**config.mk**
```make
export PLATFORM = ihp-sg13g2
export DESIGN_NAME = uart_cmd_dispatch
export DESIGN_NICKNAME = d
export VERILOG_FILES = /design/src/rtl/uart_cmd_dispatch_pkg.sv /design/src/rtl/uart_bin2bcd_seq.sv /design/src/rtl/uart_cmd_dispatch.sv
export SDC_FILE = /design/constraint.sdc
export NUM_CORES = 1
export LEC_CHECK = 0
export ABC_CLOCK_PERIOD_IN_PS = 1700
export BUFFER_PORTS_ARGS = -buffer_cell sg13g2_buf_4
export CORE_UTILIZATION = 35
export CTS_BUF_LIST = sg13g2_buf_8
export CTS_CLUSTER_DIAMETER = 200
export DETAILED_ROUTE_END_ITERATION = 8
export PLACE_DENSITY = 0.49
export SYNTH_ARGS = -nofsm -noshare
export SYNTH_HDL_FRONTEND = slang
export SYNTH_SLANG_ARGS = --single-unit
```
**constraint.sdc**
```tcl
create_clock -name i_clk -period 1.7 [get_ports i_clk]
set_input_delay 0.51 -clock i_clk [delete_from_list [all_inputs] [get_ports i_clk]]
set_output_delay 0.51 -clock i_clk [all_outputs]
set_load 0.02 [all_outputs]
```
**src/rtl/uart_cmd_dispatch_pkg.sv**
```systemverilog
// Shared constants and FSM encodings for the UART command dispatcher.
//   OVERSAMPLE   : ticks per UART bit
//   ASCII_*      : characters emitted in a value report
//   rx_state_e   : receiver FSM states
//   rp_state_e   : report FSM states
package uart_cmd_dispatch_pkg;
  localparam int OVERSAMPLE = 16;

  localparam logic [7:0] ASCII_CR    = 8'h0D;
  localparam logic [7:0] ASCII_LF    = 8'h0A;
  localparam logic [7:0] ASCII_COMMA = 8'h2C;
  localparam logic [7:0] ASCII_ZERO  = 8'h30;

  typedef enum logic [2:0] {
    RX_IDLE, RX_START, RX_DATA, RX_STOP, RX_WAIT
  } rx_state_e;

  typedef enum logic [2:0] {
    RP_IDLE, RP_LOAD, RP_CONV, RP_SEND_DIG, RP_SEND_SEP, RP_SEND_CR, RP_SEND_LF, RP_DONE
  } rp_state_e;
endpackage

```
**src/rtl/uart_bin2bcd_seq.sv**
```systemverilog
// Sequential double-dabble binary to BCD converter, one bit per clock.
//   i_clk, i_rst (sync, active-low)
//   i_start : load i_bin and begin conversion (VAL_W cycles)
//   o_done  : one-cycle pulse, o_bcd valid from this cycle until next start
//   o_bcd   : DIGITS packed BCD digits, most significant digit in the top nibble
module uart_bin2bcd_seq #(
  parameter int VAL_W  = 16,
  parameter int DIGITS = 5
) (
  input  logic                  i_clk,
  input  logic                  i_rst,
  input  logic                  i_start,
  input  logic [VAL_W-1:0]      i_bin,
  output logic                  o_done,
  output logic [DIGITS*4-1:0]   o_bcd
);
  localparam int CW = $clog2(VAL_W + 1);

  logic [VAL_W-1:0]    r_bin;
  logic [DIGITS*4-1:0] r_bcd;
  logic [DIGITS*4-1:0] w_adj;
  logic [CW-1:0]       r_cnt;
  logic                r_busy;

  // add-3 on every digit >= 5 before the shift
  always_comb begin
    w_adj = r_bcd;
    for (int d = 0; d < DIGITS; d++)
      if (r_bcd[4*d +: 4] >= 4'd5) w_adj[4*d +: 4] = r_bcd[4*d +: 4] + 4'd3;
  end

  always_ff @(posedge i_clk) begin
    if (!i_rst) begin
      r_bin  <= '0;
      r_bcd  <= '0;
      r_cnt  <= '0;
      r_busy <= 1'b0;
      o_done <= 1'b0;
    end else begin
      o_done <= 1'b0;
      if (i_start) begin
        r_bin  <= i_bin;
        r_bcd  <= '0;
        r_cnt  <= CW'(VAL_W);
        r_busy <= 1'b1;
      end else if (r_busy) begin
        {r_bcd, r_bin} <= {w_adj, r_bin} << 1;
        r_cnt <= r_cnt - 1'b1;
        if (r_cnt == CW'(1)) begin
          r_busy <= 1'b0;
          o_done <= 1'b1;
        end
      end
    end
  end

  assign o_bcd = r_bcd;
endmodule

```
**src/rtl/uart_cmd_dispatch.sv**
```systemverilog
// UART command front-end: 8N1 receiver, command-character decoder and a
// decimal value reporter on the transmit side.
//   i_clk, i_rst (sync, active-low), i_rx (async serial in), o_tx (serial out)
//   i_values     : NUM_VAL packed values, value k at [VAL_W*k +: VAL_W]
//   o_cmd        : one-hot strobe per matched command character
//   o_cmd_report : strobe when REPORT_CHAR is received
//   o_rx_byte / o_rx_valid : last good byte and its strobe
//   o_frame_err  : strobe when a stop bit is sampled low
//   o_tx_busy    : report being converted or transmitted
module uart_cmd_dispatch
  import uart_cmd_dispatch_pkg::*;
#(
  parameter int                   CLK_HZ      = 100_000_000,
  parameter int                   BAUD        = 9600,
  parameter int                   NUM_CMD     = 11,
  parameter logic [8*NUM_CMD-1:0] CMD_CHARS   = "LHMScmrs123",
  parameter logic [7:0]           REPORT_CHAR = "@",
  parameter int                   VAL_W       = 16,
  parameter int                   NUM_VAL     = 1,
  parameter int                   DIGITS      = 5
) (
  input  logic                     i_clk,
  input  logic                     i_rst,
  input  logic                     i_rx,
  output logic                     o_tx,
  input  logic [NUM_VAL*VAL_W-1:0] i_values,
  output logic [NUM_CMD-1:0]       o_cmd,
  output logic                     o_cmd_report,
  output logic [7:0]               o_rx_byte,
  output logic                     o_rx_valid,
  output logic                     o_frame_err,
  output logic                     o_tx_busy
);
  localparam int         DIV     = CLK_HZ / (BAUD * OVERSAMPLE);
  localparam int         TW      = (DIV > 1) ? $clog2(DIV) : 1;
  localparam logic [3:0] OS_LAST = 4'(OVERSAMPLE - 1);
  localparam logic [3:0] OS_MID  = 4'(OVERSAMPLE / 2 - 1);

  // ---------------- oversample tick ----------------
  logic [TW-1:0] r_tick_cnt;
  logic          w_tick;
  assign w_tick = (r_tick_cnt == TW'(DIV - 1));

  always_ff @(posedge i_clk) begin
    if (!i_rst) r_tick_cnt <= '0;
    else        r_tick_cnt <= w_tick ? '0 : r_tick_cnt + 1'b1;
  end

  // ---------------- receiver ----------------
  logic      r_rx_s1, r_rx_s2;
  rx_state_e r_rx_state, w_rx_next;
  logic [3:0] r_rx_tcnt;
  logic [2:0] r_rx_bcnt;
  logic [7:0] r_rx_sh;
  logic       w_rx_bit_end;
  assign w_rx_bit_end = w_tick && (r_rx_tcnt == OS_LAST);

  always_ff @(posedge i_clk) begin
    if (!i_rst) begin
      r_rx_s1    <= 1'b1;
      r_rx_s2    <= 1'b1;
      r_rx_state <= RX_IDLE;
    end else begin
      r_rx_s1    <= i_rx;
      r_rx_s2    <= r_rx_s1;
      r_rx_state <= w_rx_next;
    end
  end

  always_comb begin
    w_rx_next = r_rx_state;
    case (r_rx_state)
      RX_IDLE:  if (!r_rx_s2) w_rx_next = RX_START;
      // re-check the start bit at its middle to reject glitches
      RX_START: if (w_tick && r_rx_tcnt == OS_MID) w_rx_next = r_rx_s2 ? RX_IDLE : RX_DATA;
      RX_DATA:  if (w_rx_bit_end && r_rx_bcnt == 3'd7) w_rx_next = RX_STOP;
      RX_STOP:  if (w_rx_bit_end) w_rx_next = r_rx_s2 ? RX_IDLE : RX_WAIT;
      RX_WAIT:  if (r_rx_s2) w_rx_next = RX_IDLE;
      default:  w_rx_next = RX_IDLE;
    endcase
  end

  always_ff @(posedge i_clk) begin
    if (!i_rst) begin
      r_rx_tcnt   <= '0;
      r_rx_bcnt   <= '0;
      r_rx_sh     <= '0;
      o_rx_byte   <= '0;
      o_rx_valid  <= 1'b0;
      o_frame_err <= 1'b0;
    end else begin
      o_rx_valid  <= 1'b0;
      o_frame_err <= 1'b0;
      // timing restarts on every state change; within DATA the 4-bit
      // counter wraps 15->0, which lands each sample at mid-bit
      if (r_rx_state != w_rx_next) r_rx_tcnt <= '0;
      else if (w_tick)             r_rx_tcnt <= r_rx_tcnt + 1'b1;
      if (r_rx_state == RX_DATA && w_rx_bit_end) begin
        r_rx_sh   <= {r_rx_s2, r_rx_sh[7:1]};
        r_rx_bcnt <= r_rx_bcnt + 1'b1;
      end
      if (r_rx_state == RX_STOP && w_rx_bit_end) begin
        if (r_rx_s2) begin
          o_rx_byte  <= r_rx_sh;
          o_rx_valid <= 1'b1;
        end else begin
          o_frame_err <= 1'b1;
        end
      end
    end
  end

  // ---------------- command decode ----------------
  logic [NUM_CMD-1:0] w_match;

  // descending scan so the lowest matching index is the one left standing
  always_comb begin
    w_match = '0;
    for (int i = NUM_CMD - 1; i >= 0; i--)
      if (o_rx_byte == CMD_CHARS[8*i +: 8]) begin
        w_match    = '0;
        w_match[i] = 1'b1;
      end
  end

  always_ff @(posedge i_clk) begin
    if (!i_rst) begin
      o_cmd        <= '0;
      o_cmd_report <= 1'b0;
    end else begin
      o_cmd        <= o_rx_valid ? w_match : '0;
      o_cmd_report <= o_rx_valid && (o_rx_byte == REPORT_CHAR);
    end
  end

  // ---------------- report FSM ----------------
  rp_state_e                r_rp_state, w_rp_next;
  logic [NUM_VAL*VAL_W-1:0] r_snap;     // current value always in the low slot
  logic [2:0]               r_val_left;
  logic [DIGITS*4-1:0]      r_dig_sh;   // current digit always in the top nibble
  logic [4:0]               r_dig_left;
  logic                     r_conv_run;
  logic                     w_conv_start, w_conv_done;
  logic [DIGITS*4-1:0]      w_bcd;
  logic                     w_tx_req, w_tx_ack, w_tx_last, r_tx_active;
  logic [7:0]               w_tx_data;

  uart_bin2bcd_seq #(.VAL_W(VAL_W), .DIGITS(DIGITS)) u_bcd (
    .i_clk   (i_clk),
    .i_rst   (i_rst),
    .i_start (w_conv_start),
    .i_bin   (r_snap[VAL_W-1:0]),
    .o_done  (w_conv_done),
    .o_bcd   (w_bcd)
  );

  always_ff @(posedge i_clk) begin
    if (!i_rst) r_rp_state <= RP_IDLE;
    else        r_rp_state <= w_rp_next;
  end

  always_comb begin
    w_rp_next = r_rp_state;
    case (r_rp_state)
      RP_IDLE:     if (o_cmd_report) w_rp_next = RP_LOAD;
      RP_LOAD:     w_rp_next = RP_CONV;
      RP_CONV:     if (w_conv_done) w_rp_next = RP_SEND_DIG;
      RP_SEND_DIG: if (w_tx_ack && r_dig_left == 5'd1)
                     w_rp_next = (r_val_left == 3'd1) ? RP_SEND_CR : RP_SEND_SEP;
      RP_SEND_SEP: if (w_tx_ack) w_rp_next = RP_CONV;
      RP_SEND_CR:  if (w_tx_ack) w_rp_next = RP_SEND_LF;
      RP_SEND_LF:  if (w_tx_ack) w_rp_next = RP_DONE;
      RP_DONE:     if (!r_tx_active) w_rp_next = RP_IDLE;  // LF stop bit finished
      default:     w_rp_next = RP_IDLE;
    endcase
  end

  always_comb begin
    w_tx_req     = 1'b0;
    w_tx_data    = ASCII_ZERO;
    w_conv_start = 1'b0;
    case (r_rp_state)
      RP_CONV:     w_conv_start = !r_conv_run;
      RP_SEND_DIG: begin
        w_tx_req  = 1'b1;
        w_tx_data = ASCII_ZERO + {4'h0, r_dig_sh[DIGITS*4-1 -: 4]};
      end
      RP_SEND_SEP: begin w_tx_req = 1'b1; w_tx_data = ASCII_COMMA; end
      RP_SEND_CR:  begin w_tx_req = 1'b1; w_tx_data = ASCII_CR;    end
      RP_SEND_LF:  begin w_tx_req = 1'b1; w_tx_data = ASCII_LF;    end
      default:     ;
    endcase
  end

  assign o_tx_busy = (r_rp_state != RP_IDLE);

  always_ff @(posedge i_clk) begin
    if (!i_rst) begin
      r_snap     <= '0;
      r_val_left <= '0;
      r_dig_sh   <= '0;
      r_dig_left <= '0;
      r_conv_run <= 1'b0;
    end else begin
      case (r_rp_state)
        RP_LOAD: begin
          r_snap     <= i_values;
          r_val_left <= 3'(NUM_VAL);
        end
        RP_CONV: begin
          if (w_conv_start) r_conv_run <= 1'b1;
          if (w_conv_done) begin
            r_conv_run <= 1'b0;
            r_dig_sh   <= w_bcd;
            r_dig_left <= 5'(DIGITS);
          end
        end
        RP_SEND_DIG: if (w_tx_ack) begin
          r_dig_sh   <= r_dig_sh << 4;
          r_dig_left <= r_dig_left - 1'b1;
        end
        RP_SEND_SEP: if (w_tx_ack) begin
          r_snap     <= r_snap >> VAL_W;
          r_val_left <= r_val_left - 1'b1;
        end
        default: ;
      endcase
    end
  end

  // ---------------- transmitter ----------------
  logic [8:0] r_tx_sh;
  logic [3:0] r_tx_bit, r_tx_tcnt;

  // a new byte is taken on a tick when idle, or on the tick that ends the
  // current stop bit, so consecutive report bytes have no idle gap
  assign w_tx_last = r_tx_active && (r_tx_tcnt == OS_LAST) && (r_tx_bit == 4'd9);
  assign w_tx_ack  = w_tick && w_tx_req && (!r_tx_active || w_tx_last);

  always_ff @(posedge i_clk) begin
    if (!i_rst) begin
      o_tx        <= 1'b1;
      r_tx_active <= 1'b0;
      r_tx_sh     <= '1;
      r_tx_bit    <= '0;
      r_tx_tcnt   <= '0;
    end else if (w_tick) begin
      if (w_tx_ack) begin
        o_tx        <= 1'b0;
        r_tx_sh     <= {1'b1, w_tx_data};
        r_tx_bit    <= '0;
        r_tx_tcnt   <= '0;
        r_tx_active <= 1'b1;
      end else if (r_tx_active) begin
        r_tx_tcnt <= r_tx_tcnt + 1'b1;
        if (r_tx_tcnt == OS_LAST) begin
          if (r_tx_bit == 4'd9) begin
            r_tx_active <= 1'b0;
          end else begin
            o_tx     <= r_tx_sh[0];
            r_tx_sh  <= {1'b1, r_tx_sh[8:1]};
            r_tx_bit <= r_tx_bit + 1'b1;
          end
        end
      end
    end
  end
endmodule

```
# Yosys cells after proc, flatten, opt, wreduce, memory -nomap -nowiden
# Cells that the tools add are included.
# classes
mux,76
n_lt_le_gt_ge,5
n_reduce_logical,47
bitwise_logic,3
n_addsub,14
n_eq_ne,42
# ops
operator,count
"equality test 8 x 7 -> 1 bit, second input constant",9
two-way mux 16 bit,3
two-way mux 3 bit,16
two-way mux 9 bit,5
two-way mux 4 bit,11
two-way mux 20 bit,2
case mux 20 bit (2 select lines),1
case mux 16 bit (2 select lines),1
case mux 7 bit (4 select lines),1
two-way mux 5 bit,5
"equality test 8 x 6 -> 1 bit, second input constant",3
case mux 3 bit (8 select lines),1
"greater-or-equal comparator 4 x 3 -> 1 bit, second input constant",5
two-way mux 1 bit,20
"equality test 3 bit, second input constant",6
"adder 4 x 2 -> 4 bit, second input constant",4
"inequality test 2 bit, second input constant",8
case mux 3 bit (5 select lines),1
"adder 4 x 1 -> 4 bit, second input constant",3
"equality test 3 x 2 -> 1 bit, second input constant",4
"equality test 4 bit, second input constant",3
AND reduction 2 bit,6
nonzero test 2 bit,6
OR reduction 12 bit,1
39 further kinds,62
# word_totals
in_bits,19
out_inout_bits,24
regBits,162

# Logic depth before layout (Yosys ltp)
# Gate-level depths: netlist (run 1).
# depth
ltp_word,12
ltp_mapped,9
ltp_nobuf,6

# Cells and area by module
# A second synthesis (run 1) with hierarchy kept.
# hier_totals
hier_cells,868
area_unflattened_um2,15027.8
# by_module_without_submodules
module,cells_each,area_per_inst_um2,instances
uart_cmd_dispatch,616,10798.7,1
uart_bin2bcd_seq,252,4229.2,1

# Worst setup path before layout (run 1)
# No wires, ideal clock.
# synth_timing
kind,flip-flop to flip-flop
from,register r_tick_cnt[6]
to,register o_rx_byte[3]
arrival_ps,1208
path_stages_with_launch,10
n_path_buf,3
path_slack_ps,375
cell_sequence,dfrbpq_1 -> buf_2 -> nand2b_1 -> nor4_1 -> and2_1 -> buf_2 -> nand4_1 -> buf_4 -> mux2_1 -> and2_1
# synth_via
elab_chain_len,4
# synth_lines
item,line,source
"start, declared",uart_cmd_dispatch.sv:40,logic [TW-1:0] r_tick_cnt;
"start signal, assigned",uart_cmd_dispatch.sv:46,else r_tick_cnt <= w_tick ? '0 : r_tick_cnt + 1'b1;
equality test 10 bit,uart_cmd_dispatch.sv:42,assign w_tick = (r_tick_cnt == TW'(DIV - 1));
logical AND 1 bit,uart_cmd_dispatch.sv:56,assign w_rx_bit_end = w_tick && (r_rx_tcnt == OS_LAST);
logical AND 1 bit,uart_cmd_dispatch.sv:102,if (r_rx_state == RX_STOP && w_rx_bit_end) begin
AND reduction 2 bit (no line),-,
"end signal, assigned",uart_cmd_dispatch.sv:104,o_rx_byte <= r_rx_sh;
"end, declared",uart_cmd_dispatch.sv:29,"output logic [7:0] o_rx_byte,"
# No other way between the ends.
# A chain may end at the register's enable or synchronous reset.

# Worst setup path after layout (run 1)
# layout_timing
from,register r_tick_cnt[6]
to,register o_rx_byte[4]
# The elaborated chain is that of the path after synthesis.

==> results of run 1 <==
-- what timing repair did --
action                                  CTS  global route
gates resized for setup                   0             1
setup buffers                             0             1
endpoints found under the setup margin    0            13
-- where the power goes --
group | internal [mW] | total (mW) | switching, mW
logic | 0.266 | 0.695 | 0.429
clock network | 2.11 | 3.24 | 1.13
registers | 5.33 | 5.42 | 0.0969
-- kinds of logic after synthesis --
family,after synthesis,synth area share
multiplexers,15,0.0183
other,1,0.000489
flip-flops,161,0.531
buffers and inverters,107,0.0527
AO/OA/AOI/OAI,199,0.134
AND/OR/NAND/NOR,405,0.236
XOR/XNOR,28,0.0274
-- cell usage after synthesis, types with 11 or more instances --
master / instances / area share
nand2_1: 64 / 0.031
nor2_1: 130 / 0.064
a221oi_1: 17 / 0.017
nand2b_1: 26 / 0.016
nor3_1: 32 / 0.020
o21ai_1: 38 / 0.023
inv_1: 34 / 0.012
nand3_1: 43 / 0.026
buf_1: 58 / 0.028
xnor2_1: 11 / 0.011
xor2_1: 17 / 0.017
a22oi_1: 39 / 0.029
a21oi_1: 99 / 0.061
mux2_1: 15 / 0.018
buf_2: 11 / 0.0067
dfrbpq_1: 161 / 0.53
nor2b_1: 27 / 0.017
nor4_1: 11 / 0.0081
and2_1: 35 / 0.021
-- final cells by class --
type | instances | area, um2 | area share
Clock buffer | 49 | 1160 | 0.0646
Clock inverter | 1 | 5.44 | 0.000304
Inverter | 34 | 185 | 0.0103
Multi-Input combinational cell | 647 | 6170 | 0.345
Sequential cell | 161 | 7890 | 0.441
Tie cell | 161 | 1170 | 0.0653
Timing Repair Buffer | 128 | 1310 | 0.0734
-- metal layers --
metal   vias up  part of all wire  GRT usage
Metal1     3644                 -          -
Metal2     2856              0.55      0.150
Metal3       49              0.44     0.0982
Metal4        0            0.0084   0.000452
Metal5        -                 0          0
-- worst max-delay path by stage --
stage	cells past startpoint	to	from	slack [ps]
finish	7	o_rx_byte[4]$_SDFFE_PN0P_	r_tick_cnt[6]$_SDFF_PP0_	130
global route	7	r_rx_sh[0]$_SDFFE_PN0P_	r_tick_cnt[1]$_SDFF_PP0_	0.7
CTS	4	o_tx_busy	r_rp_state[0]$_SDFFE_PN0P_	50
detailed placement	7	o_rx_byte[2]$_SDFFE_PN0P_	r_tick_cnt[6]$_SDFF_PP0_	120
global placement	7	r_rx_sh[3]$_SDFFE_PN0P_	r_tick_cnt[1]$_SDFF_PP0_	140
floorplan	9	o_rx_byte[3]$_SDFFE_PN0P_	r_tick_cnt[6]$_SDFF_PP0_	380
-- flip-flops by register name, indices dropped and copies added, names as in the netlist, 5 cells and up --
register	cells
r_rx_sh	8
r_dig_sh	20
r_tx_sh	8
r_dig_left	5
u_bcd.r_cnt	5
u_bcd.r_bin	16
r_snap	16
u_bcd.o_bcd	20
o_rx_byte	8
o_cmd	11
r_tick_cnt	10
==> impl_metrics.json, run 1 <==
{
  "status": "finished with violations",
  "violations": "fanout limit",
  "insertedDiodeCount": 0,
  "setup_viol": 0,
  "cts_tree": "done",
  "clk_pin_slew_ps": 30,
  "finish.utilization": 0.427,
  "syn_area_per_cell_um2": 16.2,
  "dr_total_vias": 6549,
  "rr_startpoint": "r_tick_cnt[6]$_SDFF_PP0_",
  "arrival_ps": 1760,
  "die_y_um": 241,
  "wl_per_cell_um": 21.7,
  "htreeDepth": 5,
  "rsz0062_at_grt": "false",
  "p_total_mw": 9.36,
  "worstHoldPathType": "reg2reg",
  "dieArea_um2": 58000,
  "final_cell_mix": "dfrbpq_1, tiehi, nor2_1",
  "grt_usage": 0.0608,
  "wl_metal3_um": 11200,
  "antenna_found_initial": 0,
  "stdcell_area_um2": 17900,
  "critPathCaptureType": "register",
  "hold_viol": 0,
  "grt_max_degree": 17,
  "worst_slack_ps": 131,
  "port-buffer-count": 42,
  "drv_fanout": 1,
  "post-place-ws_ps": 125,
  "p_leak_nw": 1570,
  "cp_cell_sequence": "nand2b_1 -> nor4_1 -> and2_1 -> nand4_1 -> buf_1 -> mux2_1 -> and2_1",
  "max-cap-violations": 0,
  "fin_nets": 1201,
  "worst-path-buf-inv": 1,
  "fmax_mhz": 637,
  "grt_pass1_wl_um": 42500,
  "initial_utilization": 0.354,
  "hp-start": "r_rx_s1$_SDFF_PN1_",
  "ys.flop_type": "dfrbpq_1",
  "taps": 0,
  "clk_path_buf_depth": 3,
  "drive_above_1_share": 0.0957,
  "io_pins": 43,
  "grt-ovfl-total": 0,
  "rrSetupSlack_ps": 130,
  "dpl_cell_area_um2": 16700,
  "period_share": 0.923,
  "grt_pass1_vias": 6831,
  "first_iter_violations": 274,
  "hold_depth": 1,
  "critical_path.max_fanout": 8,
  "vdd_ir_drop_max_mv": 6.79,
  "rows": 54,
  "clock_sinks": 161,
  "cp-start-kind": "register",
  "p_per_area_nw_per_um2": 523,
  "drcViolationCount": 0,
  "root_buffer": "buf_8",
  "crit_top_cell": "and2_1",
  "first_pass_iters": 4,
  "gp_congestion": 0.445,
  "critPathMaxStageDelay_ps": 270,
  "wl_um": 25600,
  "die_w_um": 241,
  "via_per_inst": 5.55,
  "cts_hold_buf": 0,
  "cp_slowest_cell": "and2_1",
  "n_fill_cell": 2641,
  "dp.cells": 1130,
  "core_um2": 41900,
  "finalCriticalPeriod_ps": 1570,
  "holdWs_ps": 271,
  "final_cells": 1181,
  "ys_ff_latch": 161,
  "yosysSeqAreaShare": 0.531,
  "wl_metal4_um": 216,
  "ys_warn_count": 1,
  "slew_headroom": 0.853,
  "setup.worst_path.class": "reg2reg",
  "ys_types": 34,
  "finClkSkew_ps": 6.50,
  "r2r_cells": 7,
  "worst-slew-pin-transition_ps": 369,
  "clk_latency_ps": 300,
  "ant_nets": 0,
  "worst_ep_required_time_ps": 1890,
  "syn_to_final_growth_pct": 20.5,
  "finalSetupTns_ps": 0,
  "synthesis.area_um2": 14800,
  "hold-path-endpoint": "r_rx_s2$_SDFF_PN1_",
  "cts_buffers": 49,
  "wl_metal2_um": 14200,
  "slew_violations": 0,
  "r2r-end": "o_rx_byte[4]$_SDFFE_PN0P_",
  "syn_inst": 916,
  "place.detailed.hpwl_um": 19200,
  "path_delay_family": "simple AND/OR/NAND/NOR gates"
}
Note: power is estimated with default switching activity, not from simulation.
==> run 2: changes to the inputs <==
MAX_ROUTING_LAYER = Metal4   (was unset)
==> impl_metrics.json, run 2 (synthesis results as in run 1) <==
{
  "status": "finished with violations",
  "violations": "fanout limit",
  "worst_ep_required_time_ps": 1890,
  "port-buffer-count": 42,
  "drive_above_1_share": 0.0957,
  "rrSetupSlack_ps": 130,
  "taps": 0,
  "seqCellArea_um2": 7890,
  "slew_headroom": 0.850,
  "io_pins": 43,
  "final_cells": 1181,
  "p_leak_nw": 1570,
  "critPathCaptureType": "register",
  "grt-ovfl-total": 0,
  "setup.worst_path.class": "reg2reg",
  "multi_input_area_um2": 6170,
  "cts_buffers": 49,
  "root_buffer": "buf_8",
  "metal2_usage": 0.149,
  "setup_viol": 0,
  "grt_pass1_wl_um": 42500,
  "dr_total_vias": 6566,
  "grt_use_metal3": 0.0983,
  "finalSetupTns_ps": 0,
  "rsz0062_at_grt": "false",
  "busiest_layer": "Metal2",
  "worstHoldPathType": "reg2reg",
  "fin_nets": 1201,
  "drcViolationCount": 0,
  "insertedDiodeCount": 0,
  "r2r_cells": 7,
  "cp-start-kind": "register",
  "core_um2": 41900,
  "grt_max_degree": 17,
  "clk_pin_slew_ps": 30,
  "max-cap-violations": 0,
  "first_iter_violations": 274,
  "arrival_ps": 1760,
  "vdd_ir_drop_max_mv": 6.82,
  "via_per_inst": 5.56,
  "syn_to_final_growth_pct": 20.5,
  "p_total_mw": 9.36,
  "n_fill_cell": 2641,
  "dp.cells": 1130,
  "hold_depth": 1,
  "die_y_um": 241,
  "wl_metal3_um": 11300,
  "clk_latency_ps": 300,
  "clk_path_buf_depth": 3,
  "grt_use_metal4": 0.000452,
  "p_per_area_nw_per_um2": 523,
  "finClkSkew_ps": 5.78,
  "antenna_found_initial": 0,
  "first_pass_iters": 4,
  "wl_per_cell_um": 21.6,
  "clock_sinks": 161,
  "gp_congestion": 0.547,
  "critical_path.max_fanout": 8,
  "final_cell_mix": "dfrbpq_1, tiehi, nor2_1",
  "cts_hold_buf": 0,
  "drv_fanout": 1,
  "wl_um": 25500,
  "slew_violations": 0,
  "rows": 54,
  "hold_viol": 0,
  "finalCriticalPeriod_ps": 1570,
  "initial_utilization": 0.354,
  "grt_usage": 0.0841,
  "ant_nets": 0,
  "wl_metal4_um": 286,
  "htreeDepth": 5,
  "grt_pass1_vias": 6905,
  "period_share": 0.925,
  "fmax_mhz": 636,
  "dieArea_um2": 58000,
  "wl_metal2_um": 14000,
  "place.detailed.hpwl_um": 19200,
  "cts_tree": "done",
  "die_w_um": 241,
  "worst-slew-pin-transition_ps": 376
}
-- run 2: cell counts in the layout (fill, tap and decap cells not counted) --
Identical to the previous run, type by type.
-- run 2: metrics by stage --
step	hold slack (ps)	area, um2	setup WS, ps	utilization
after floorplan	253	16000	375	-
after CTS	276	17900	49.7	0.426
final	271	17900	128	0.427
after global routing	283	17900	5.87	0.427
after global placement	265	16700	145	0.399
after detailed placement	267	16700	125	0.399
-- run 2: layout make-up --
cell class | instances | share of cell area
timing repair buffer | 128 | 0.0734
clock buffer | 49 | 0.0646
tie | 161 | 0.0653
clock inverter | 1 | 0.000304
inverter | 34 | 0.0103
sequential | 161 | 0.441
multi-input combinational | 647 | 0.345
-- run 2: path summary, 6_finish.rpt --
kind                                                   to                startpoint
worst max register to register  o_rx_byte[4]$_SDFFE_PN0P_  r_tick_cnt[6]$_SDFF_PP0_
worst max-delay path            o_rx_byte[4]$_SDFFE_PN0P_  r_tick_cnt[6]$_SDFF_PP0_
worst min register to register         r_rx_s2$_SDFF_PN1_        r_rx_s1$_SDFF_PN1_
worst min-delay path                   r_rx_s2$_SDFF_PN1_        r_rx_s1$_SDFF_PN1_
-- run 2: where the power goes --
part	internal, mW	switching [mW]	total, mW
clock	2.11	1.13	3.24
combinational	0.266	0.428	0.694
sequential	5.33	0.0961	5.42
total	7.70	1.66	9.36
-- run 2: critical path, stage by stage, from the launching register on --
cell and delay [ps]:
dfrbpq_1 220, nand2b_1 130, nor4_1 210, and2_1 270, nand4_1 170, buf_1 200, mux2_1 170, and2_1 80
-- run 2: repair_timing --
action,in CTS,in global routing
setup endpoints to repair,0,15
setup buffers,0,1
gates resized for setup,0,1
-- run 2: per-layer routing --
metal / vias to the layer above / part of all wire
Metal3: 58 / 0.44
Metal4: 0 / 0.011
Metal2: 2861 / 0.55
Metal5: - / 0
Metal1: 3647 / -
==> run 3: changes to the inputs <==
CORE_MARGIN = 30   (was unset)
RECOVER_POWER = 100   (was unset)
==> impl_metrics.json, run 3 (synthesis results as in run 1) <==
{
  "clk_latency_ps": 300,
  "rsz0062_at_grt": "false",
  "first_pass_iters": 4,
  "insertedDiodeCount": 0,
  "slew_violations": 0,
  "p_leak_nw": 1570,
  "multi_input_area_um2": 6150,
  "die_w_um": 266,
  "port-buffer-count": 42,
  "stdcell_area_um2": 17800,
  "violations": "fanout limit",
  "ant_nets": 0,
  "slew_headroom": 0.879,
  "antenna_found_initial": 0,
  "worst-path-buf-inv": 1,
  "htreeDepth": 5,
  "drv_fanout": 1,
  "cp_cell_sequence": "nor2_1 -> nand2b_1 -> buf_4",
  "arrival_ps": 1060,
  "finalSetupTns_ps": 0,
  "via_per_inst": 5.54,
  "wl_um": 26000,
  "path_delay_family": "simple AND/OR/NAND/NOR gates",
  "gp_congestion": 0.618,
  "dpl_cell_area_um2": 16800,
  "grt_pass1_vias": 6907,
  "rows": 54,
  "wl_per_cell_um": 21.8,
  "first_iter_violations": 256,
  "status": "finished with violations",
  "hold_viol": 0,
  "clk_path_buf_depth": 3,
  "post-place-ws_ps": 142,
  "p_per_area_nw_per_um2": 526,
  "critical_path.max_fanout": 8,
  "rrSetupSlack_ps": 150,
  "grt_pass1_wl_um": 42400,
  "finish.utilization": 0.424,
  "worst-slew-pin-transition_ps": 304,
  "root_buffer": "buf_8",
  "initial_utilization": 0.354,
  "cp-start-kind": "register",
  "final_cell_mix": "dfrbpq_1, tiehi, nor2_1",
  "syn_to_final_growth_pct": 19.8,
  "cts_buffers": 49,
  "cts_hold_buf": 0,
  "worst_ep_required_time_ps": 1190,
  "grt_max_degree": 17,
  "fin_nets": 1213,
  "place.detailed.hpwl_um": 19700,
  "die_y_um": 266,
  "critPathMaxStageDelay_ps": 260,
  "setup.worst_path.class": "reg2out",
  "hold_depth": 1,
  "n_fill_cell": 2660,
  "p_total_mw": 9.36,
  "period_share": 0.922,
  "vdd_ir_drop_max_mv": 8.93,
  "clock_sinks": 161,
  "fmax_mhz": 638,
  "path_depth": 3,
  "worst_slack_ps": 133,
  "finClkSkew_ps": 5.91,
  "seqCellArea_um2": 7890,
  "dieArea_um2": 70700,
  "drive_above_1_share": 0.0721,
  "grt-ovfl-total": 0,
  "clk_pin_slew_ps": 30,
  "dr_total_vias": 6613,
  "setup_viol": 0,
  "drcViolationCount": 0,
  "cp_slowest_cell": "dfrbpq_1",
  "core_um2": 41900,
  "taps": 0,
  "finalCriticalPeriod_ps": 1570,
  "cts_tree": "done",
  "critPathCaptureType": "primary output",
  "io_pins": 43,
  "max-cap-violations": 0,
  "grt_usage": 0.0699,
  "worstHoldPathType": "reg2reg",
  "r2r_cells": 8
}
[run 3: report_power, final]
group	total [mW]	switching (mW)	internal [mW]
logic	0.703	0.427	0.276
registers	5.42	0.0949	5.33
clock network	3.24	1.13	2.11
[run 3: path summary, 6_finish.rpt]
kind	start	endpoint
worst max-delay path	r_rp_state[1]$_SDFFE_PN0P_	o_tx_busy
worst max register to register	r_tx_tcnt[2]$_SDFFE_PN0P_	r_tx_bit[2]$_SDFFE_PN0P_
worst min-delay path	r_rx_s1$_SDFF_PN1_	r_rx_s2$_SDFF_PN1_
worst min register to register	r_rx_s1$_SDFF_PN1_	r_rx_s2$_SDFF_PN1_
[run 3: repair_timing]
action | 4_1_cts | 5_1_grt
endpoints found under the setup margin | 0 | 4
gates resized for setup | 0 | 2
setup buffers | 0 | 0
[run 3: final cells by class]
class | count | area share
Sequential cell | 161 | 0.443
Clock inverter | 1 | 0.000306
Inverter | 34 | 0.0104
Tie cell | 161 | 0.0657
Clock buffer | 49 | 0.0650
Multi-Input combinational cell | 647 | 0.346
Timing Repair Buffer | 140 | 0.0692
[run 3: stage by stage]
step	hold WS, ps	std cells
CTS	295	1193
global route	307	1193
finish	290	1193
global placement	286	1143
floorplan	253	1076
detailed placement	288	1143
[run 3: routing by layer]
layer	share of wire	global-route usage	routed length, um	up-vias
Metal2	0.55	0.125	14300	2852
Metal5	0	-	0	-
Metal3	0.43	0.0810	11300	85
Metal1	-	-	-	3676
Metal4	0.017	0.000434	446	0
